Note: the PDK is modified. The flow below ran on IHP SG13G2 with a modified .lib file, in which the cells' delays, pin capacitances and power were randomly rescaled. The results are therefore not those of the original IHP SG13G2. The other PDK files (.lef, .gds, wire RC) are unchanged.

===== src/rtl/imem_boot_loader_pkg.sv =====
// Shared types and constants for the byte-serial instruction-memory loader.
package imem_loader_pkg;

  typedef enum logic [2:0] {
    S_IDLE, S_LEN, S_DATA, S_WRITE, S_CSUM, S_DONE, S_ERROR
  } state_e;

  localparam logic [1:0] ERR_NONE    = 2'd0;
  localparam logic [1:0] ERR_LEN     = 2'd1;
  localparam logic [1:0] ERR_CSUM    = 2'd2;
  localparam logic [1:0] ERR_TIMEOUT = 2'd3;

  localparam logic [7:0] START_BYTE_DEF = 8'hA5;

endpackage


===== src/rtl/imem_boot_loader_timeout.sv =====
// Inactivity counter: counts enabled cycles since the last clear and flags
// expiry on the TIMEOUT_CYC-th idle cycle.
module loader_timeout #(
  parameter int TIMEOUT_CYC = 1_000_000
) (
  input  logic clk,
  input  logic reset,
  input  logic clr,
  input  logic en,
  output logic expired
);

  localparam int CW = $clog2(TIMEOUT_CYC + 1);

  logic [CW-1:0] cnt_q, cnt_d;

  assign expired = en && (cnt_q == CW'(TIMEOUT_CYC - 1));

  always_comb begin
    cnt_d = cnt_q;
    if (clr || !en)    cnt_d = '0;
    else if (!expired) cnt_d = cnt_q + 1'b1;
  end

  always_ff @(posedge clk or negedge reset) begin
    if (!reset) cnt_q <= '0;
    else        cnt_q <= cnt_d;
  end

endmodule


===== src/rtl/imem_boot_loader.sv =====
// Framed byte-stream loader: assembles big-endian words, writes them into
// instruction memory, checks an XOR checksum and holds the CPU while loading.
module imem_boot_loader
  import imem_loader_pkg::*;
#(
  parameter int         ROM_SIZE    = 128,
  parameter int         ADDR_W      = 7,
  parameter logic [7:0] START_BYTE  = START_BYTE_DEF,
  parameter int         TIMEOUT_CYC = 1_000_000
) (
  input  logic              clk,
  input  logic              reset,
  input  logic              rx_valid,
  input  logic [7:0]        rx_data,
  output logic              rx_ready,
  output logic              mem_we,
  output logic [ADDR_W-1:0] mem_addr,
  output logic [31:0]       mem_wdata,
  output logic              cpu_hold,
  output logic              load_done,
  output logic              load_err,
  output logic [1:0]        err_code,
  output logic [ADDR_W:0]   words_loaded
);

  localparam int NW = ADDR_W + 1;

  state_e            state_q, state_d;
  logic [1:0]        err_sel;
  logic [23:0]       shift_q, shift_d;   // three earlier bytes of the current word
  logic [7:0]        csum_q, csum_d;
  logic [1:0]        byte_cnt_q, byte_cnt_d;
  logic [NW-1:0]     n_q, n_d;
  logic [NW-1:0]     words_q, words_d;
  logic              cpu_hold_q, cpu_hold_d;
  logic              load_err_q, load_err_d;
  logic [1:0]        err_code_q, err_code_d;
  logic              mem_we_q, mem_we_d;
  logic [ADDR_W-1:0] mem_addr_q, mem_addr_d;
  logic [31:0]       mem_wdata_q, mem_wdata_d;

  logic rx_fire, is_start, len_bad, to_exp, to_en;

  // Held low during reset so no byte is ever taken while the loader is cleared.
  assign rx_ready = reset && (state_q != S_WRITE);
  assign rx_fire  = rx_valid && rx_ready;
  assign is_start = rx_data == START_BYTE;
  assign len_bad  = (rx_data == 8'd0) || (int'(rx_data) > ROM_SIZE);
  assign to_en    = (state_q == S_LEN) || (state_q == S_DATA) || (state_q == S_CSUM);

  loader_timeout #(.TIMEOUT_CYC(TIMEOUT_CYC)) u_timeout (
    .clk     (clk),
    .reset   (reset),
    .clr     (rx_fire),
    .en      (to_en),
    .expired (to_exp)
  );

  always_ff @(posedge clk or negedge reset) begin
    if (!reset) state_q <= S_IDLE;
    else        state_q <= state_d;
  end

  // A received byte takes priority over a timeout landing in the same cycle.
  always_comb begin
    state_d = state_q;
    err_sel = ERR_NONE;
    case (state_q)
      S_IDLE:  if (rx_fire && is_start) state_d = S_LEN;
      S_LEN: begin
        if (rx_fire) begin
          if (len_bad) begin state_d = S_ERROR; err_sel = ERR_LEN; end
          else           state_d = S_DATA;
        end else if (to_exp) begin
          state_d = S_ERROR; err_sel = ERR_TIMEOUT;
        end
      end
      S_DATA: begin
        if (rx_fire) begin
          if (byte_cnt_q == 2'd3) state_d = S_WRITE;
        end else if (to_exp) begin
          state_d = S_ERROR; err_sel = ERR_TIMEOUT;
        end
      end
      S_WRITE: state_d = (words_q + 1'b1 == n_q) ? S_CSUM : S_DATA;
      S_CSUM: begin
        if (rx_fire) begin
          if (rx_data == csum_q) state_d = S_DONE;
          else begin state_d = S_ERROR; err_sel = ERR_CSUM; end
        end else if (to_exp) begin
          state_d = S_ERROR; err_sel = ERR_TIMEOUT;
        end
      end
      S_DONE:  state_d = S_IDLE;
      S_ERROR: if (rx_fire && is_start) state_d = S_LEN;
      default: state_d = S_IDLE;
    endcase
  end

  always_comb begin
    shift_d     = shift_q;
    csum_d      = csum_q;
    byte_cnt_d  = byte_cnt_q;
    n_d         = n_q;
    words_d     = words_q;
    cpu_hold_d  = cpu_hold_q;
    load_err_d  = load_err_q;
    err_code_d  = err_code_q;
    mem_we_d    = 1'b0;
    mem_addr_d  = mem_addr_q;
    mem_wdata_d = mem_wdata_q;
    case (state_q)
      S_IDLE, S_ERROR: begin
        if (rx_fire && is_start) begin
          cpu_hold_d = 1'b1;
          load_err_d = 1'b0;
          err_code_d = ERR_NONE;
          csum_d     = '0;
          words_d    = '0;
          byte_cnt_d = '0;
        end
      end
      S_LEN: begin
        if (rx_fire && !len_bad) begin
          n_d        = NW'(rx_data);
          byte_cnt_d = '0;
        end
      end
      S_DATA: begin
        if (rx_fire) begin
          shift_d    = {shift_q[15:0], rx_data};
          csum_d     = csum_q ^ rx_data;
          byte_cnt_d = byte_cnt_q + 1'b1;
          // Write port is registered, so it is loaded here and strobes during WRITE.
          if (byte_cnt_q == 2'd3) begin
            mem_we_d    = 1'b1;
            mem_addr_d  = words_q[ADDR_W-1:0];
            mem_wdata_d = {shift_q, rx_data};
          end
        end
      end
      S_WRITE: words_d = words_q + 1'b1;
      S_DONE:  cpu_hold_d = 1'b0;
      default: ;
    endcase
    if (state_d == S_ERROR && state_q != S_ERROR) begin
      load_err_d = 1'b1;
      err_code_d = err_sel;
    end
  end

  always_ff @(posedge clk or negedge reset) begin
    if (!reset) begin
      shift_q     <= '0;
      csum_q      <= '0;
      byte_cnt_q  <= '0;
      n_q         <= '0;
      words_q     <= '0;
      cpu_hold_q  <= 1'b0;
      load_err_q  <= 1'b0;
      err_code_q  <= ERR_NONE;
      mem_we_q    <= 1'b0;
      mem_addr_q  <= '0;
      mem_wdata_q <= '0;
    end else begin
      shift_q     <= shift_d;
      csum_q      <= csum_d;
      byte_cnt_q  <= byte_cnt_d;
      n_q         <= n_d;
      words_q     <= words_d;
      cpu_hold_q  <= cpu_hold_d;
      load_err_q  <= load_err_d;
      err_code_q  <= err_code_d;
      mem_we_q    <= mem_we_d;
      mem_addr_q  <= mem_addr_d;
      mem_wdata_q <= mem_wdata_d;
    end
  end

  assign mem_we       = mem_we_q;
  assign mem_addr     = mem_addr_q;
  assign mem_wdata    = mem_wdata_q;
  assign cpu_hold     = cpu_hold_q;
  assign load_done    = state_q == S_DONE;
  assign load_err     = load_err_q;
  assign err_code     = err_code_q;
  assign words_loaded = words_q;

endmodule


===== config.mk =====
export PLATFORM = ihp-sg13g2
export DESIGN_NAME = imem_boot_loader
export DESIGN_NICKNAME = d
export VERILOG_FILES = /design/src/rtl/imem_boot_loader_pkg.sv /design/src/rtl/imem_boot_loader_timeout.sv /design/src/rtl/imem_boot_loader.sv
export SDC_FILE = /design/constraint.sdc
export NUM_CORES = 1
export LEC_CHECK = 0
export ABC_AREA = 1
export BUFFER_PORTS_ARGS = -buffer_cell sg13g2_buf_2
export CAP_MARGIN = 20
export CORE_MARGIN = 25
export CORE_UTILIZATION = 30
export DETAILED_ROUTE_END_ITERATION = 12
export GPL_TIMING_DRIVEN = 0
export LIB_FILES = /design/modified/sg13g2_stdcell_typ_1p20V_25C.lib
export PLACE_DENSITY_LB_ADDON = 0.05
export SLEW_MARGIN = 20
export SYNTH_ARGS = -nofsm -noshare
export SYNTH_HDL_FRONTEND = slang
export SYNTH_HIERARCHICAL = 1
export SYNTH_SLANG_ARGS = --single-unit

===== constraint.sdc =====
create_clock -name clk -period 2.8 [get_ports clk]
set_input_delay 0.28 -clock clk [delete_from_list [all_inputs] [get_ports clk]]
set_output_delay 0.28 -clock clk [all_outputs]
set_load 0.005 [all_outputs]

===== ihp-sg13g2_excerpts/config.mk =====
# Excerpt of ihp-sg13g2/config.mk
# A value set with ?= is a default, which the design's own settings replace.
export DONT_USE_CELLS += \
sg13g2_lgcp_1 \
sg13g2_sighold \
sg13g2_slgcp_1 \
sg13g2_dfrbp_2
export IO_PLACER_V ?= Metal2
export IO_PLACER_H ?= Metal3
export MIN_ROUTING_LAYER    ?= Metal2
export MAX_ROUTING_LAYER    ?= Metal5

===== ihp-sg13g2_excerpts/tech.lef =====
# Excerpt of ihp-sg13g2/lef/sg13g2_tech.lef
LAYER Metal2
  TYPE ROUTING ;
  DIRECTION VERTICAL ;
  PITCH 0.48 ;
  WIDTH 0.20 ;
END Metal2
LAYER Metal3
  TYPE ROUTING ;
  DIRECTION HORIZONTAL ;
  PITCH 0.42 ;
  WIDTH 0.20 ;
END Metal3
LAYER Metal4
  TYPE ROUTING ;
  DIRECTION VERTICAL ;
  PITCH 0.48 ;
  WIDTH 0.20 ;
END Metal4
LAYER Metal5
  TYPE ROUTING ;
  DIRECTION HORIZONTAL ;
  PITCH 0.42 ;
  WIDTH 0.20 ;
END Metal5
# Excerpt of ihp-sg13g2/lef/sg13g2_stdcell.lef
SITE CoreSite
  CLASS CORE ;
  SIZE 0.48 BY 3.78 ;
END CoreSite

===== ihp-sg13g2_excerpts/setRC.tcl =====
# Excerpt of ihp-sg13g2/setRC.tcl
# kohm/um and pF/um, for estimates until the routed wires are extracted.
set_layer_rc -layer Metal2 -resistance 2.53519E-03 -capacitance 1.69121E-04
set_layer_rc -layer Metal3 -resistance 1.54329E-03 -capacitance 1.82832E-04
set_layer_rc -layer Metal4 -resistance 6.31424E-04 -capacitance 1.66454E-04
set_layer_rc -layer Metal5 -resistance 6.84051E-04 -capacitance 8.57431E-05
set_wire_rc -signal -resistance 2.07259E-03 -capacitance 1.73072E-04
set_wire_rc -clock -resistance 2.48603E-03 -capacitance 1.44812E-04

===== ihp-sg13g2_excerpts/modified/cells.lib =====
/* modified .lib: these are not the original PDK's values */
/* Excerpt of the modified library that the flow read. Cells: for some kinds of gate, the type with
   the most instances after synthesis (run 1). It also covers part of the worst setup path after
   synthesis (run 1). Some of that path's arcs have their delay table, with only the index points
   near the path's slews and loads. Where several tables fit an arc's edges, the slowest sets its
   delay; tables that set no delay on this path are left out. Further tables are examples, with
   their first few index points only. Everything else is left out. */
/* /design/modified/sg13g2_stdcell_typ_1p20V_25C.lib (modified) */
library (sg13g2_stdcell_typ_1p20V_25C) {
  delay_model : table_lookup;
  capacitive_load_unit (1,pf);
  leakage_power_unit : "1pW";
  time_unit : "1ns";
  voltage_unit : "1V";
  nom_voltage : 1.2;
  power_lut_template (POWER_7x7ds1) {
    variable_1 : input_transition_time;
    variable_2 : total_output_net_capacitance;
  }
  lu_table_template (TIMING_DELAY_7x7ds1) {
    variable_1 : input_net_transition;
    variable_2 : total_output_net_capacitance;
  }
  power_lut_template (passive_POWER_7x1ds1) {
    variable_1 : input_transition_time;
  }
  cell (sg13g2_a21oi_1) {
    area : 9.072;
    cell_leakage_power : 99.595;
    pin (Y) {
      direction : "output";
      function : "!((A1*A2)+B1)";
    }
    pin (A1) {
      direction : "input";
      capacitance : 0.00310434;
    }
    pin (A2) {
      direction : "input";
      capacitance : 0.00314097;
    }
    pin (B1) {
      direction : "input";
      capacitance : 0.00296464;
    }
  }
  cell (sg13g2_a21oi_2) {
    area : 14.5152;
    pin (Y) {
      direction : "output";
      function : "!((A1*A2)+B1)";
      timing () {
        related_pin : "A2";
        timing_sense : negative_unate;
        timing_type : combinational;
        cell_fall (TIMING_DELAY_7x7ds1) {
          index_1 ("0.0966, 0.174");
          index_2 ("0.001, 0.0468");
          values ( \
            "0.0687005, 0.175312", \
            "0.0866366, 0.20758" \
          );
        }
      }
    }
    pin (A1) {
      direction : "input";
      capacitance : 0.00598743;
    }
    pin (A2) {
      direction : "input";
      capacitance : 0.00626269;
    }
    pin (B1) {
      direction : "input";
      capacitance : 0.00580931;
    }
  }
  cell (sg13g2_and2_1) {
    area : 9.072;
    cell_leakage_power : 114.216;
    pin (X) {
      direction : "output";
      function : "(A*B)";
      timing () {
        related_pin : "A";
        timing_sense : positive_unate;
        timing_type : combinational;
        cell_rise (TIMING_DELAY_7x7ds1) {
          index_1 ("0.0186, 0.0966, 0.174");
          index_2 ("0.001, 0.0234");
          values ( \
            "0.079557, 0.162098", \
            "0.118185, 0.201894", \
            "0.143533, 0.228234" \
          );
        }
      }
    }
    pin (A) {
      direction : "input";
      capacitance : 0.00256799;
    }
    pin (B) {
      direction : "input";
      capacitance : 0.00256148;
    }
  }
  cell (sg13g2_buf_2) {
    area : 9.072;
    cell_leakage_power : 177.914;
    pin (X) {
      direction : "output";
      function : "A";
      timing () {
        related_pin : "A";
        timing_sense : positive_unate;
        timing_type : combinational;
        cell_rise (TIMING_DELAY_7x7ds1) {
          index_1 ("0.0186, 0.0966, 0.174");
          index_2 ("0.001, 0.0468, 0.078");
          values ( \
            "0.0622358, 0.140084, 0.188663", \
            "0.103794, 0.182843, 0.231368", \
            "0.130684, 0.211376, 0.259976" \
          );
        }
      }
    }
    pin (A) {
      direction : "input";
      capacitance : 0.00330027;
    }
  }
  cell (sg13g2_dfrbpq_1) {
    area : 48.9888;
    cell_leakage_power : 781.089;
    pin (Q) {
      direction : "output";
      function : "IQ";
      timing () {
        related_pin : "CLK";
        timing_sense : non_unate;
        timing_type : rising_edge;
        cell_rise (TIMING_DELAY_7x7ds1) {
          index_1 ("0.0186, 0.0966");
          index_2 ("0.001, 0.0234");
          values ( \
            "0.223526, 0.316825", \
            "0.277253, 0.371374" \
          );
        }
      }
    }
    pin (CLK) {
      direction : "input";
      capacitance : 0.0034898;
      internal_power () {
        rise_power (passive_POWER_7x1ds1) {
          index_1 ("0.0186, 0.0966");
          values ( \
            "0.0133666, 0.0128992" \
          );
        }
      }
    }
    pin (D) {
      direction : "input";
      capacitance : 0.00178872;
    }
    pin (RESET_B) {
      direction : "input";
      capacitance : 0.00640919;
    }
    ff (IQ,IQN) {
      clear : "RESET_B'";
      clocked_on : "CLK";
      next_state : "D";
    }
  }
  cell (sg13g2_inv_1) {
    area : 5.4432;
    cell_leakage_power : 75.6038;
    pin (Y) {
      direction : "output";
      function : "!(A)";
      timing () {
        related_pin : "A";
        timing_sense : negative_unate;
        timing_type : combinational;
        cell_fall (TIMING_DELAY_7x7ds1) {
          index_1 ("0.0186, 0.0966, 0.174, 0.3294, 0.6408");
          index_2 ("0.001, 0.0234");
          values ( \
            "0.0351943, 0.127702", \
            "0.070241, 0.208594", \
            "0.08922, 0.268854", \
            "0.113224, 0.359027", \
            "0.146142, 0.492223" \
          );
        }
      }
    }
    pin (A) {
      direction : "input";
      capacitance : 0.00235131;
    }
  }
  cell (sg13g2_mux2_1) {
    area : 18.144;
    cell_leakage_power : 229.095;
    pin (X) {
      direction : "output";
      function : "(!S*A0)+(S*A1)";
      timing () {
        related_pin : "A0";
        timing_sense : positive_unate;
        timing_type : combinational;
        cell_rise (TIMING_DELAY_7x7ds1) {
          index_1 ("0.0186, 0.0966");
          index_2 ("0.001, 0.0234");
          values ( \
            "0.146971, 0.278346", \
            "0.213037, 0.345031" \
          );
        }
      }
    }
    pin (A0) {
      direction : "input";
      capacitance : 0.00233566;
    }
    pin (A1) {
      direction : "input";
      capacitance : 0.00242307;
    }
    pin (S) {
      direction : "input";
      capacitance : 0.00424226;
    }
  }
  cell (sg13g2_nand2_1) {
    area : 7.2576;
    cell_leakage_power : 101.557;
    pin (Y) {
      direction : "output";
      function : "!(A*B)";
      internal_power () {
        related_pin : "B";
        rise_power (POWER_7x7ds1) {
          index_1 ("0.0186, 0.0966");
          index_2 ("0.001, 0.0234");
          values ( \
            "0.00141943, 0.00152679", \
            "0.00130842, 0.00142773" \
          );
        }
      }
    }
    pin (A) {
      direction : "input";
      capacitance : 0.00242418;
    }
    pin (B) {
      direction : "input";
      capacitance : 0.00250162;
    }
  }
  cell (sg13g2_nand3_1) {
    area : 9.072;
    pin (Y) {
      direction : "output";
      function : "!(A*B*C)";
      timing () {
        related_pin : "C";
        timing_sense : negative_unate;
        timing_type : combinational;
        cell_fall (TIMING_DELAY_7x7ds1) {
          index_1 ("0.0186, 0.0966, 0.174");
          index_2 ("0.001, 0.0234");
          values ( \
            "0.0765825, 0.257967", \
            "0.111076, 0.299842", \
            "0.133851, 0.335245" \
          );
        }
      }
    }
    pin (A) {
      direction : "input";
      capacitance : 0.00241901;
    }
    pin (B) {
      direction : "input";
      capacitance : 0.00252797;
    }
    pin (C) {
      direction : "input";
      capacitance : 0.0025025;
    }
  }
  cell (sg13g2_nor2_1) {
    area : 7.2576;
    cell_leakage_power : 94.5328;
    pin (Y) {
      direction : "output";
      function : "!(A+B)";
    }
    pin (A) {
      direction : "input";
      capacitance : 0.00367922;
    }
    pin (B) {
      direction : "input";
      capacitance : 0.00353206;
    }
  }
  cell (sg13g2_nor2b_2) {
    area : 12.7008;
    pin (Y) {
      direction : "output";
      function : "!(A+!B_N)";
      timing () {
        related_pin : "A";
        timing_sense : negative_unate;
        timing_type : combinational;
        cell_fall (TIMING_DELAY_7x7ds1) {
          index_1 ("0.0966, 0.174");
          index_2 ("0.001, 0.0468, 0.078");
          values ( \
            "0.0577644, 0.179946, 0.237296", \
            "0.0726493, 0.231018, 0.29804" \
          );
        }
      }
    }
    pin (A) {
      direction : "input";
      capacitance : 0.0068627;
    }
    pin (B_N) {
      direction : "input";
      capacitance : 0.00324337;
    }
  }
  cell (sg13g2_o21ai_1) {
    area : 9.072;
    cell_leakage_power : 184.894;
    pin (Y) {
      direction : "output";
      function : "!((A1+A2)*B1)";
      timing () {
        related_pin : "B1";
        timing_sense : negative_unate;
        timing_type : combinational;
        when : "(!A1 * A2)";
        cell_rise (TIMING_DELAY_7x7ds1) {
          index_1 ("0.0186, 0.0966");
          index_2 ("0.001, 0.0234");
          values ( \
            "0.0283082, 0.112172", \
            "0.0539914, 0.159036" \
          );
        }
      }
      internal_power () {
        related_pin : "B1";
        rise_power (POWER_7x7ds1) {
          index_1 ("0.0186, 0.0966, 0.174");
          index_2 ("0.001, 0.0234");
          values ( \
            "0.0019678, 0.00256453", \
            "0.00178959, 0.00229028", \
            "0.00196188, 0.0021222" \
          );
        }
      }
    }
    pin (A1) {
      direction : "input";
      capacitance : 0.00364127;
    }
    pin (A2) {
      direction : "input";
      capacitance : 0.00360785;
    }
    pin (B1) {
      direction : "input";
      capacitance : 0.0034664;
    }
  }
  cell (sg13g2_xor2_1) {
    area : 14.5152;
    cell_leakage_power : 134.916;
    pin (X) {
      direction : "output";
      function : "(A^B)";
      timing () {
        related_pin : "A";
        timing_sense : non_unate;
        timing_type : combinational;
        cell_rise (TIMING_DELAY_7x7ds1) {
          index_1 ("0.0186, 0.0966, 0.174");
          index_2 ("0.001, 0.0234");
          values ( \
            "0.085153, 0.276467", \
            "0.126642, 0.324462", \
            "0.152032, 0.364864" \
          );
        }
      }
    }
    pin (A) {
      direction : "input";
      capacitance : 0.00471112;
    }
    pin (B) {
      direction : "input";
      capacitance : 0.0042112;
    }
  }
}

Results with the modified .lib:
# The excerpt's cells in the synthesized netlist (run 1)
synth_cell_usage:
  columns: ["lib_cell", "count", "total_area_um2"]
  rows:
  - ["dfrbpq_1", 117, 5731.7]
  - ["nand2_1", 95, 689.5]
  - ["inv_1", 74, 402.8]
  - ["o21ai_1", 69, 626.0]
  - ["nand3_1", 31, 281.2]
  - ["mux2_1", 30, 544.3]
  - ["a21oi_1", 29, 263.1]
  - ["nor2_1", 12, 87.1]
  - ["xor2_1", 9, 130.6]
  - ["buf_2", 7, 63.5]
  - ["and2_1", 5, 45.4]
  - ["nor2b_2", 4, 50.8]
  - ["a21oi_2", 3, 43.5]
  - ["types not in the excerpt (17)", 82, 872.7]
  - ["total", 567, 9832.2]

# Worst setup path after synthesis (run 1), arc by arc
# Ideal clock, no wire load.
synth_path_start:
  path_type: "flip-flop to flip-flop"
  launch_clock_arrival_ns: 0.0000
synth_arcs:
  columns: ["lib_cell", "arc", "edges", "input_transition_ns", "load_cap_pF", "arc_delay_ns", "t_out_ns"]
  rows:
  - ["dfrbpq_1", "CLK->Q", "rise->rise", 0.0000, 0.0202, 0.2906, 0.2906]
  - ["inv_1", "A->Y", "rise->fall", 0.1300, 0.0119, 0.1542, 0.4448]
  - ["nor3_1", "C->Y", "fall->rise", 0.1109, 0.0130, 0.2861, 0.7309]
  - ["inv_1", "A->Y", "rise->fall", 0.3029, 0.0059, 0.1608, 0.8917]
  - ["nand2_1", "A->Y", "fall->rise", 0.1232, 0.0087, 0.1067, 0.9983]
  - ["inv_1", "A->Y", "rise->fall", 0.0860, 0.0053, 0.0907, 1.0890]
  - ["nand2_1", "A->Y", "fall->rise", 0.0625, 0.0080, 0.0782, 1.1672]
  - ["nand3_1", "C->Y", "rise->fall", 0.0910, 0.0037, 0.1309, 1.2981]
  - ["nor4_1", "A->Y", "fall->rise", 0.0932, 0.0123, 0.4036, 1.7017]
  - ["nand2_1", "B->Y", "rise->fall", 0.4071, 0.0047, 0.1693, 1.8710]
  - ["nand2_1", "A->Y", "fall->rise", 0.1150, 0.0067, 0.0932, 1.9642]
  - ["o21ai_1", "B1->Y", "rise->fall", 0.0794, 0.0057, 0.0752, 2.0394]
  - ["o21ai_1", "B1->Y", "fall->rise", 0.0715, 0.0101, 0.0856, 2.1250]
  - ["nor2b_2", "A->Y", "rise->fall", 0.1491, 0.0034, 0.0754, 2.2004]
  - ["o21ai_1", "B1->Y", "fall->rise", 0.0520, 0.0107, 0.0797, 2.2801]
  - ["a21oi_2", "A2->Y", "rise->fall", 0.1607, 0.0092, 0.1049, 2.3850]
  - ["nand2_2", "A->Y", "fall->rise", 0.0621, 0.0048, 0.0500, 2.4350]
  - ["nand2_2", "A->Y", "rise->fall", 0.0407, 0.0018, 0.0476, 2.4826]
synth_capture:
  arrival_ns: 2.4826
  required_time_ns: 2.6202
  setup_slack_ns: 0.1376

Results with the modified .lib:
==> results.md, run 1 <==
| Stage | Result | This run |
|:---|:---|:---|
| synthesis | Avg Inst Size Synth | 17.3 µm² |
| final layout | Fill count | 2,042 |
| routing | Routed wirelength normalized by instance count | 29.0 µm |
| synthesis | Syn. warnings | 4 |
| floorplan | Standard cell core area | 32,100 µm² |
| sta | Total negative slack for setup checks | 0 ps |
| sta | Actual slew at the worst max-slew pin | 359 ps |
| clock network | Root Buffer Master | buf_8 |
| synthesis | Mux share of post-synthesis cell area | 5.54% |
| outcome | Failing checks | max-fanout violations |
| worst setup path | Endpoint type of the worst setup path | register |
| synthesis | Area share of the largest cell type after synthesis | 58.3% |
| grt | Number of antenna violations at the first check in global routing | 0 |
| sta | Hold_ws | 218 ps |
| synthesis | Most used flip-flop cell after synthesis | dfrbpq_1 |
| synthesis | Flops & latches, synth | 117 |
| routing | Total number of vias | 4,291 |
| worst setup path | Arrival time worst endpoint | 2930 ps |
| clock network | H-tree depth | 5 |
| worst setup path | Launching point of the worst reg2reg path | state_q[2] |
| flow run | Max-cap violation count | 0 |
| clock network | Clock net sink count | 117 |
| power and ir drop | Pwr per Cell Area | 645 nW/µm² |
| floorplan | Die footprint | 53,400 µm² |
| min path | Capture endpoint of the worst hold path | csum_q[6] |
| grt | Vias in the first global route | 4,766 |
| sta | Number of failing hold endpoints at the final stage | 0 |
| floorplan | Cell row count | 47 |
| grt | Sum of overflow across all layers after global routing | 0 |
| final layout | Final cell count without fillers | 741 |
| placed design | Worst Setup Slack post-DPL | -892 ps |
| synthesis | Post-synthesis compound-gate area fraction | 9.89% |
| worst setup path | CP Max Fanout | 5 |
| routing | Antenna Nets Post-Route | 0 |
| synthesis | Library cell occupying the most area in the post-synthesis netlist | dfrbpq_1 |
| placed design | Placed insts | 668 |
| floorplan | Tap cells | 0 |
| final layout | Share of post-route cells with drive strength above 1 | 27.4% |
| routing | Detailed-route DRC error count | 0 |
| synthesis | Distinct cell type count of the synthesized netlist | 30 |
| power and ir drop | Worst IR drop on VDD | 21,200 µV |
| grt | Maximum number of pins on one net before global-route repair | 17 |
| floorplan | Die extent in y | 231 µm |
| outcome | Result of the run | finished with violations |
| clock network | TritonCTS clock tree | built |
| sta | Tightest slew margin relative to the limit | 85.7% |
| power and ir drop | Pleak | 1.67 µW |
| min path | Kind of path behind the tightest hold check | in2reg |
| sta | Final count of negative-setup-slack endpoints | 0 |
| worst setup path | Required time at the endpoint of the critical path | 3080 ps |
| sta | Number of max-fanout violations in the final report | 1 |
| synthesis | XOR/XNOR Fraction of Synth Area | 1.77% |
| sta | Tcrit/Tclk final | 94.5% |
| floorplan | Die span in x | 231 µm |
| routing | Drt total wl | 21,500 µm |
| min path | Cells on Worst Hold Path | 4 |
| grt | Global-route wire length before repair | 32,900 µm |
| placed design | Port bufs | 64 |
| routing | Via density per instance | 5.79 |
| worst setup path | RR Endpoint | err_code[1] |
| sta | Slew Viols, Final | 0 |
| clock network | Skew-Pair Late Insertion Delay | 460 ps |
| synthesis | Area share of and/or/nand/nor cells after synthesis | 17.9% |
| sta | F_max | 378 MHz |
| placed design | Detailed-placement wirelength estimate | 16,200 µm |
| grt | GRT Resource Usage Total | 5.41% |
| worst setup path | Cell depth of the worst flop-to-flop path | 18 |
| routing | TritonRoute pass-1 iters | 4 |
| min path | Hold wc startpoint | rx_data[6] |
| synthesis | Largest cells by area after synthesis | dfrbpq_1 58%, nand2_1 7.0%, o21ai_1 6.4% |
| routing | DR iter-0 viols | 177 |
| synthesis | Most used standard cell by instance count after synthesis | dfrbpq_1 |
| synthesis | Mapped Area | 9830 µm² |
| sta | Clock Skew | 14.8 ps |
| worst setup path | Crit start category | register |
| clock network | Post-CTS clock slew at the launch and capture registers of the worst setup and hold paths | 30 ps |
| floorplan | Ports placed on the boundary | 65 |
| worst setup path | Register-to-register setup slack | 150 ps |
| synthesis | Part of the Yosys area used for sequential elements | 58.3% |
| synthesis | Post-synthesis instance total | 567 |
| final layout | Area growth syn-to-layout | 26.9% |
| placed design | Weighted congestion reported at the end of routability-driven placement | 0.487 |
| clock network | Hold-fix buffer count after cts | 0 |
| clock network | Number of buffers added by the clock tree synthesis step | 49 |
| synthesis | List of most frequent post-synthesis cells | 117 x dfrbpq_1, 95 x nand2_1, 74 x inv_1, 69 x o21ai_1, 31 x nand3_1 |
| sta | Final WS setup | 153 ps |
| floorplan | Initial cell density of the core | 30.7% |
| worst setup path | Worst Setup Path Type | reg2reg |
| synthesis | Combinational family with the most area after synthesis | simple AND/OR/NAND/NOR gates |
| final layout | Total Nets Final | 743 |
| sta | Min Tclk post-route | 2650 ps |
| final layout | Antenna Diode Count | 0 |
| synthesis | Post-Synthesis Net Count | 578 |
| clock network | Bufs on Longest Clock Path | 3 |
[per-layer routing]
layer	global-route usage [%]	routed length, µm	up-vias
Metal1	-	-	2316
Metal2	12.7	11300	1947
Metal3	9.29	10000	28
Metal4	0	160	0
Metal5	0	0	-
[what timing repair did]
item / in CTS / in global routing
gates cloned: 0 / 0
gates resized for setup: 15 / 15
setup endpoints to repair: 51 / 53
pin swaps: 3 / 6
setup buffers: 4 / 9
[cell families after synthesis]
family / count (synthesis)
simple gates: 205
flops: 117
compound gates: 104
buf+inv: 99
mux: 30
xor+xnor: 12
[flip-flops by register name, indices dropped and copies added, names as in the netlist, 3 cells and up]
signal,cells
csum_q,8
state_q,3
words_loaded,8
shift_q,24
mem_wdata,32
n_q,8
mem_addr,7
u_timeout/cnt_q,20
[worst max-delay path, cell delays in order, from the launching register on]
cell and delay [ps]:
dfrbpq_2 300, inv_4 90, nor3_2 190, inv_2 120
nand2_2 90, inv_2 80, nand2_2 80, nand3_1 180
nor4_2 280, buf_2 190, nand2_2 90, nand2_2 70
o21ai_1 110, o21ai_1 120, nor2b_2 100, o21ai_1 130
a21oi_2 130, nand2_2 60, nand2_2 50
[area by class of cell]
class                      instances  area [µm²]  share of cell area, %
multi-input combinational        351        3500                   28.0
sequential                       117        5740                   46.0
buffer                            16         158                   1.26
inverter                          83         506                   4.06
clock buffer                      60        1600                   12.9
timing repair buffer             114         976                   7.82
[how the worst max path moves through the flow]
stage	start	end	slack, ps	cells past startpoint
4_1_cts	state_q[0]	err_code[0]	10	18
3_3_place_gp	reset	words_loaded[0]	-990	9
2_1_floorplan	state_q[0]	err_code[1]	140	17
5_1_grt	state_q[0]	err_code[1]	-80	18
6_report	state_q[2]	err_code[1]	150	18
3_5_place_dp	state_q[0]	err_code[1]	-890	17
[report_power, final]
group / switching (µW) / internal [µW]
clock: 786 / 2170
sequential: 220 / 3610
combinational: 708 / 558
total: 1710 / 6330
[placed cells by master (no fill, tap or decap), drive strengths merged]
cell / count
buf: 190
dfrbpq: 117
nand2: 110
inv: 83
o21ai: 69
a21oi: 32
nand3: 31
mux2: 30
nor2: 20
nand4: 11
xor2: 9
nor4: 7
nor3: 7
nand2b: 6
nor2b: 6
and2: 5
xnor2: 3
a221oi: 2
a22oi: 1
nand3b: 1
and3: 1
[per-stage QoR]
step	util, %	power [µW]	cell area (µm²)
4_1_cts	38.6	8080	12400
3_5_place_dp	33.3	5090	10700
3_3_place_gp	32.5	5060	10400
6_report	38.9	8050	12500
2_1_floorplan	-	4500	9830
5_1_grt	38.9	8410	12500
No activity file was read; power rests on OpenSTA's default activity.
==> inputs of run 2 (changes only) <==
--- a/config.mk
+++ b/config.mk
@@ -14,8 +14,10 @@
 export GPL_TIMING_DRIVEN = 0
 export LIB_FILES = /design/modified/sg13g2_stdcell_typ_1p20V_25C.lib
 export PLACE_DENSITY_LB_ADDON = 0.05
+export RECOVER_POWER = 50
 export SLEW_MARGIN = 20
 export SYNTH_ARGS = -nofsm -noshare
 export SYNTH_HDL_FRONTEND = slang
 export SYNTH_HIERARCHICAL = 1
 export SYNTH_SLANG_ARGS = --single-unit
+export TNS_END_PERCENT = 30
Results with the modified .lib:
==> results.md, run 2 (synthesized netlist as in run 1, its figures left out) <==
| Stage | Result | This run | Delta |
|:---|:---|:---|:---|
| outcome | Result of the run | finished with violations | unchanged |
| outcome | Failing checks | max-fanout violations | unchanged |
| placed design | Placed insts | 668 | unchanged |
| power and ir drop | Clk network pwr share | 36.9% | was 36.7% |
| clock network | Hold-fix buffer count after cts | 0 | unchanged |
| min path | Kind of path behind the tightest hold check | in2reg | unchanged |
| sta | Number of max-fanout violations in the final report | 1 | unchanged |
| clock network | TritonCTS clock tree | built | unchanged |
| power and ir drop | Pwr per Cell Area | 644 nW/µm² | was 645 nW/µm² |
| final layout | Most common cell after layout, fill and taps aside | dfrbpq_1 | unchanged |
| clock network | Root Buffer Master | buf_8 | unchanged |
| clock network | Clock net sink count | 117 | unchanged |
| sta | Number of failing hold endpoints at the final stage | 0 | unchanged |
| power and ir drop | Cell Int Power | 6290 µW | was 6330 µW |
| worst setup path | CP Max Fanout | 5 | unchanged |
| routing | Total number of vias | 4,327 | was 4,291 |
| sta | Tightest slew margin relative to the limit | 85.9% | was 85.7% |
| routing | DR iter-0 viols | 175 | was 177 |
| floorplan | Tap cells | 0 | unchanged |
| final layout | Multi-input gate area | 3500 µm² | about the same |
| floorplan | Cell row count | 47 | unchanged |
| final layout | FF/Latch Area | 5740 µm² | unchanged |
| floorplan | Standard cell core area | 32,100 µm² | unchanged |
| floorplan | Initial cell density of the core | 30.7% | unchanged |
| sta | Tcrit/Tclk final | 93.2% | was 94.5% |
| final layout | Flip-flop count of the largest register after layout | 32 | unchanged |
| floorplan | Die extent in y | 231 µm | unchanged |
| final layout | Share of post-route cells with drive strength above 1 | 22.7% | was 27.4% |
| sta | Slew Viols, Final | 0 | unchanged |
| worst setup path | Launching point of the worst reg2reg path | state_q[2] | unchanged |
| final layout | Total Nets Final | 743 | unchanged |
| worst setup path | Slowest CP cell | dfrbpq_2 | unchanged |
| grt | Number of antenna violations at the first check in global routing | 0 | unchanged |
| min path | Hold wc startpoint | rx_data[6] | unchanged |
| final layout | Post-Layout Inst Area | 12,400 µm² | was 12,500 µm² |
| power and ir drop | Pleak | 1.67 µW | about the same |
| worst setup path | Endpoint type of the worst setup path | register | unchanged |
| worst setup path | Cell chain of the critical path | inv_4, nor3_2, inv_2, nand2_2, inv_2, nand2_2, nand3_1, nor4_2, buf_2, nand2_2, nand2_2, o21ai_1, o21ai_1, nor2b_2, o21ai_1, a21oi_2, nand2_2, nand2_2 | unchanged |
| power and ir drop | Register share of total power | 47.8% | was 47.5% |
| grt | Vias in the first global route | 4,766 | unchanged |
| flow run | Max-cap violation count | 0 | unchanged |
| routing | Drt total wl | 21,500 µm | about the same |
| final layout | Final cell count without fillers | 741 | unchanged |
| sta | Clock Skew | 14.5 ps | was 14.8 ps |
| worst setup path | Required time at the endpoint of the critical path | 3080 ps | about the same |
| routing | TritonRoute pass-1 iters | 4 | unchanged |
| sta | Actual slew at the worst max-slew pin | 355 ps | was 359 ps |
| worst setup path | Arrival time worst endpoint | 2890 ps | was 2930 ps |
| final layout | Antenna Diode Count | 0 | unchanged |
| clock network | Post-CTS clock slew at the launch and capture registers of the worst setup and hold paths | 30 ps | about the same |
| sta | Min Tclk post-route | 2610 ps | was 2650 ps |
| power and ir drop | Total net switching power | 1710 µW | about the same |
| final layout | Fill count | 2,044 | was 2,042 |
| worst setup path | Launch point of the critical path | state_q[2] | unchanged |
| placed design | Weighted congestion reported at the end of routability-driven placement | 0.487 | unchanged |
| routing | Detailed-route DRC error count | 0 | unchanged |
| floorplan | Die footprint | 53,400 µm² | unchanged |
| routing | Routed wirelength normalized by instance count | 29.0 µm | about the same |
| routing | Via density per instance | 5.84 | was 5.79 |
| final layout | Area growth syn-to-layout | 26.3% | was 26.9% |
| final layout | Top library cells by usage in the layout, fill and taps aside | 114 x dfrbpq_1, 89 x nand2_1, 80 x buf_1 | was 114 x dfrbpq_1, 92 x buf_2, 89 x nand2_1 |
| sta | F_max | 383 MHz | was 378 MHz |
| worst setup path | Top cell by count, worst path | nand2_2 | unchanged |
| placed design | Port bufs | 64 | unchanged |
| placed design | Detailed-placement wirelength estimate | 16,200 µm | unchanged |
| routing | Antenna Nets Post-Route | 0 | unchanged |
| grt | GRT Resource Usage Total | 5.41% | unchanged |
| worst setup path | Crit start category | register | unchanged |
| clock network | Number of buffers added by the clock tree synthesis step | 49 | unchanged |
| floorplan | Ports placed on the boundary | 65 | unchanged |
| floorplan | Die span in x | 231 µm | unchanged |
| grt | Sum of overflow across all layers after global routing | 0 | unchanged |
| clock network | H-tree depth | 5 | unchanged |
| clock network | Skew-Pair Late Insertion Delay | 460 ps | about the same |
| power and ir drop | Worst IR drop on VDD | 21,000 µV | was 21,200 µV |
| sta | Total negative slack for setup checks | 0 ps | unchanged |
| sta | Final count of negative-setup-slack endpoints | 0 | unchanged |
| clock network | Bufs on Longest Clock Path | 3 | unchanged |
| worst setup path | Worst Setup Path Type | reg2reg | unchanged |
| placed design | Cell Area, Placed | 10,700 µm² | unchanged |
| grt | Global-route wire length before repair | 32,900 µm | unchanged |
| worst setup path | Stage delay of the slowest cell on the critical path | 300 ps | about the same |
| power and ir drop | Combinational group share of total power | 15.3% | was 15.7% |
| power and ir drop | Switching fraction of total power | 21.4% | was 21.3% |
| grt | Maximum number of pins on one net before global-route repair | 17 | unchanged |
| final layout | Final Core Density | 38.7% | was 38.9% |
==> run 2: cell count changes in the layout (fill, tap and decap cells not counted) <==
cell,before,now
buf_1,43,80
buf_2,92,55
inv_1,69,68
inv_2,8,9
nor2b_1,2,1
nor2b_2,4,5
==> run 2: layer usage <==
metal	GRT usage [%]	wire length, µm	part of all wire [%]	vias up
Metal1	-	-	-	2317
Metal2	12.7	11400	53	1974
Metal3	9.29	9980	46	36
Metal4	0	146	0.68	0
Metal5	0	0	0	-
==> run 2: repair_timing <==
item / in CTS / in global routing
endpoints found under the setup margin: 51 / 68
resized for setup: 14 / 17
pin swaps: 3 / 7
setup buffers: 4 / 9
==> run 2: power by group through the flow <==
stage               registers (µW)  clock network (µW)  logic, µW
floorplan                     3780                   0        722
global placement              3860                   0       1200
detailed placement            3860                   0       1240
CTS                           3840                2990       1250
global route                  3880                3100       1400
finish                        3820                2960       1220
==> run 2: stage by stage <==
stage,hold WS [ps],power (µW),worst slack (ps)
5_1_grt,219,8370,-75.8
3_3_place_gp,396,5060,-990
4_1_cts,202,8080,-9.82
3_5_place_dp,397,5090,-892
6_report,215,8000,191
2_1_floorplan,378,4500,138
==> run 2: cell type report <==
class,instances,share of cell area (%)
Buffer,16,1.27
Clock buffer,60,12.9
Inverter,83,4.09
Multi-Input combinational cell,351,28.2
Sequential cell,117,46.2
Timing Repair Buffer,114,7.32
==> run 2: critical path: cells and delay by family (launching register included) <==
kind | cells | cell delay [ps]
flops | 1 | 300
simple gates | 10 | 1190
compound gates | 4 | 460
buf+inv | 4 | 460
==> run 2: final timing paths <==
| kind | depth (start not counted) | slack [ps] | end |
|---|---|---|---|
| setup / recovery | 18 | 190 | err_code[1] |
| hold / removal | 4 | 220 | csum_q[6] |
| setup reg to reg | 18 | 190 | err_code[1] |
| hold reg to reg | 2 | 410 | mem_addr[2] |
| max in group asynchronous | 4 | 1600 | mem_wdata[5] |
| min in group asynchronous | 2 | 420 | words_loaded[3] |
==> inputs of run 3 (changes only) <==
--- a/config.mk
+++ b/config.mk
@@ -8,6 +8,7 @@
 export ABC_AREA = 1
 export BUFFER_PORTS_ARGS = -buffer_cell sg13g2_buf_2
 export CAP_MARGIN = 20
+export CORE_ASPECT_RATIO = 0.6
 export CORE_MARGIN = 25
 export CORE_UTILIZATION = 30
 export DETAILED_ROUTE_END_ITERATION = 12
Results with the modified .lib:
==> results.md, run 3 (synthesized netlist as in run 1, its figures left out) <==
| Stage | Result | This run | Delta |
|:---|:---|:---|:---|
| routing | DR iter-0 viols | 134 | was 175 |
| sta | Min Tclk post-route | 2540 ps | was 2610 ps |
| routing | Detailed-route DRC error count | 0 | unchanged |
| routing | Via density per instance | 5.89 | was 5.84 |
| sta | F_max | 393 MHz | was 383 MHz |
| floorplan | Cell row count | 36 | was 47 |
| clock network | H-tree depth | 5 | unchanged |
| floorplan | Standard cell core area | 31,700 µm² | was 32,100 µm² |
| final layout | Final Core Density | 39.1% | was 38.7% |
| outcome | Failing checks | max-fanout violations | unchanged |
| final layout | FF/Latch Area | 5740 µm² | unchanged |
| worst setup path | Crit start category | input pin | was register |
| placed design | Detailed-placement wirelength estimate | 17,100 µm | was 16,200 µm |
| final layout | Antenna Diode Count | 0 | unchanged |
| power and ir drop | Pwr per Cell Area | 649 nW/µm² | was 644 nW/µm² |
| sta | Tcrit/Tclk final | 90.8% | was 93.2% |
| floorplan | Die extent in y | 190 µm | was 231 µm |
| clock network | Number of buffers added by the clock tree synthesis step | 49 | unchanged |
| routing | Total number of vias | 4,318 | was 4,327 |
| grt | Global-route wire length before repair | 34,000 µm | was 32,900 µm |
| power and ir drop | Overall power of the completed layout | 8030 µW | was 8000 µW |
| sta | Hold_ws | 212 ps | was 215 ps |
| worst setup path | CP Max Fanout | 8 | was 5 |
| grt | Number of antenna violations at the first check in global routing | 0 | unchanged |
| flow run | Max-cap violation count | 0 | unchanged |
| clock network | Skew-Pair Late Insertion Delay | 470 ps | was 460 ps |
| sta | RSZ-0062 raised after global routing | true |  |
| final layout | Total Nets Final | 735 | was 743 |
| sta | Slew Viols, Final | 0 | unchanged |
| worst setup path | Worst Setup Path Type | in2reg | was reg2reg |
| routing | Antenna Nets Post-Route | 0 | unchanged |
| clock network | Hold-fix buffer count after cts | 0 | unchanged |
| placed design | Placed insts | 669 | was 668 |
| clock network | Bufs on Longest Clock Path | 3 | unchanged |
| sta | Clock Skew | 34.7 ps | was 14.5 ps |
| worst setup path | Arrival time worst endpoint | 2810 ps | was 2890 ps |
| floorplan | Tap cells | 0 | unchanged |
| clock network | Root Buffer Master | buf_8 | unchanged |
| final layout | Share of post-route cells with drive strength above 1 | 23.2% | was 22.7% |
| sta | Number of failing hold endpoints at the final stage | 0 | unchanged |
| sta | Tightest slew margin relative to the limit | 80.3% | was 85.9% |
| floorplan | Die span in x | 284 µm | was 231 µm |
| routing | TritonRoute pass-1 iters | 6 | was 4 |
| grt | Vias in the first global route | 4,881 | was 4,766 |
| final layout | Most common cell after layout, fill and taps aside | dfrbpq_1 | unchanged |
| routing | Drt total wl | 22,300 µm | was 21,500 µm |
| floorplan | Ports placed on the boundary | 65 | unchanged |
| outcome | Result of the run | finished with violations | unchanged |
| worst setup path | Required time at the endpoint of the critical path | 3070 ps | was 3080 ps |
| grt | Sum of overflow across all layers after global routing | 0 | unchanged |
| placed design | Port bufs | 64 | unchanged |
| grt | Maximum number of pins on one net before global-route repair | 17 | unchanged |
| sta | Actual slew at the worst max-slew pin | 494 ps | was 355 ps |
| clock network | TritonCTS clock tree | built | unchanged |
| final layout | Flip-flop count of the largest register after layout | 32 | unchanged |
| placed design | Cell Area, Placed | 10,700 µm² | about the same |
| final layout | Final cell count without fillers | 733 | was 741 |
| clock network | Clock net sink count | 117 | unchanged |
| worst setup path | Endpoint type of the worst setup path | register | unchanged |
| placed design | Weighted congestion reported at the end of routability-driven placement | 0.487 | about the same |
| final layout | Post-Layout Inst Area | 12,400 µm² | about the same |
| power and ir drop | Worst IR drop on VDD | 28,900 µV | was 21,000 µV |
| routing | Routed wirelength normalized by instance count | 30.4 µm | was 29.0 µm |
| power and ir drop | Pleak | 1.65 µW | was 1.67 µW |
| final layout | Fill count | 2,017 | was 2,044 |
| clock network | Post-CTS clock slew at the launch and capture registers of the worst setup and hold paths | 30 ps | about the same |
| sta | Number of max-fanout violations in the final report | 1 | unchanged |
| sta | Final count of negative-setup-slack endpoints | 0 | unchanged |
| final layout | Multi-input gate area | 3500 µm² | about the same |
| min path | Kind of path behind the tightest hold check | in2reg | unchanged |
| floorplan | Initial cell density of the core | 31.0% | was 30.7% |
| final layout | Top library cells by usage in the layout, fill and taps aside | 114 x dfrbpq_1, 91 x nand2_1, 69 x inv_1, 69 x o21ai_1, 68 x buf_1 | was 114 x dfrbpq_1, 89 x nand2_1, 80 x buf_1 |
| grt | GRT Resource Usage Total | 5.55% | was 5.41% |
| floorplan | Die footprint | 54,000 µm² | was 53,400 µm² |
| final layout | Area growth syn-to-layout | 25.8% | was 26.3% |
run 3: cell types whose count changed in the layout (fill, tap and decap cells not counted), sizes merged:
cell  delta
buf      -8
run 3: what timing repair did:
item                                    in CTS  in global routing
pin swaps                                    3                  6
resized for setup                           13                 22
setup buffers                                4                  0
gates cloned                                 0                  0
endpoints found under the setup margin      75                 67
run 3: stage by stage:
step           setup TNS (ps)  setup WS [ps]
3_5_place_dp           -40490           -649
4_1_cts                     0           8.16
5_1_grt                 -22.1          -16.6
2_1_floorplan               0            138
6_report                    0            256
3_3_place_gp          -112820          -1190
run 3: area by class of cell:
class	instances	share of cell area [%]
plain buffers	16	1.32
multi-input cells	351	28.3
repair buffers	106	6.98
clock buffers	60	13.0
flip-flops and latches	117	46.4
inverters	83	4.09
run 3: worst max-delay path, cell delays in order:
cell and delay [ps]:
buf_1 130, buf_1 210, buf_1 240, buf_1 330
and2_2 250, nand2_2 150, inv_8 70, buf_2 160
nand3_1 140, buf_4 150, buf_2 110, buf_1 170
buf_2 150, buf_2 150, o21ai_1 120
run 3: layer usage:
metal,vias to the layer above,wire [µm],global-route usage [%]
Metal5,-,0,0
Metal4,0,43,0
Metal3,21,11800,10.9
Metal2,2008,10400,11.3
Metal1,2289,-,-
run 3: worst paths after layout:
check,slack [ps],startpoint,end,depth (start not counted)
max in group asynchronous,1300,reset,csum_q[6],5
hold reg to reg,410,shift_q[2],shift_q[2],2
setup reg to reg,290,state_q[0],err_code[1],17
setup / recovery,260,reset,mem_wdata[11],15
hold / removal,210,rx_data[3],csum_q[3],4
min in group asynchronous,530,reset,shift_q[1],3
run 3: power breakdown:
group | switching, µW | internal (µW)
Sequential | 227 | 3600
Combinational | 697 | 514
Clock | 818 | 2170
Total | 1740 | 6290
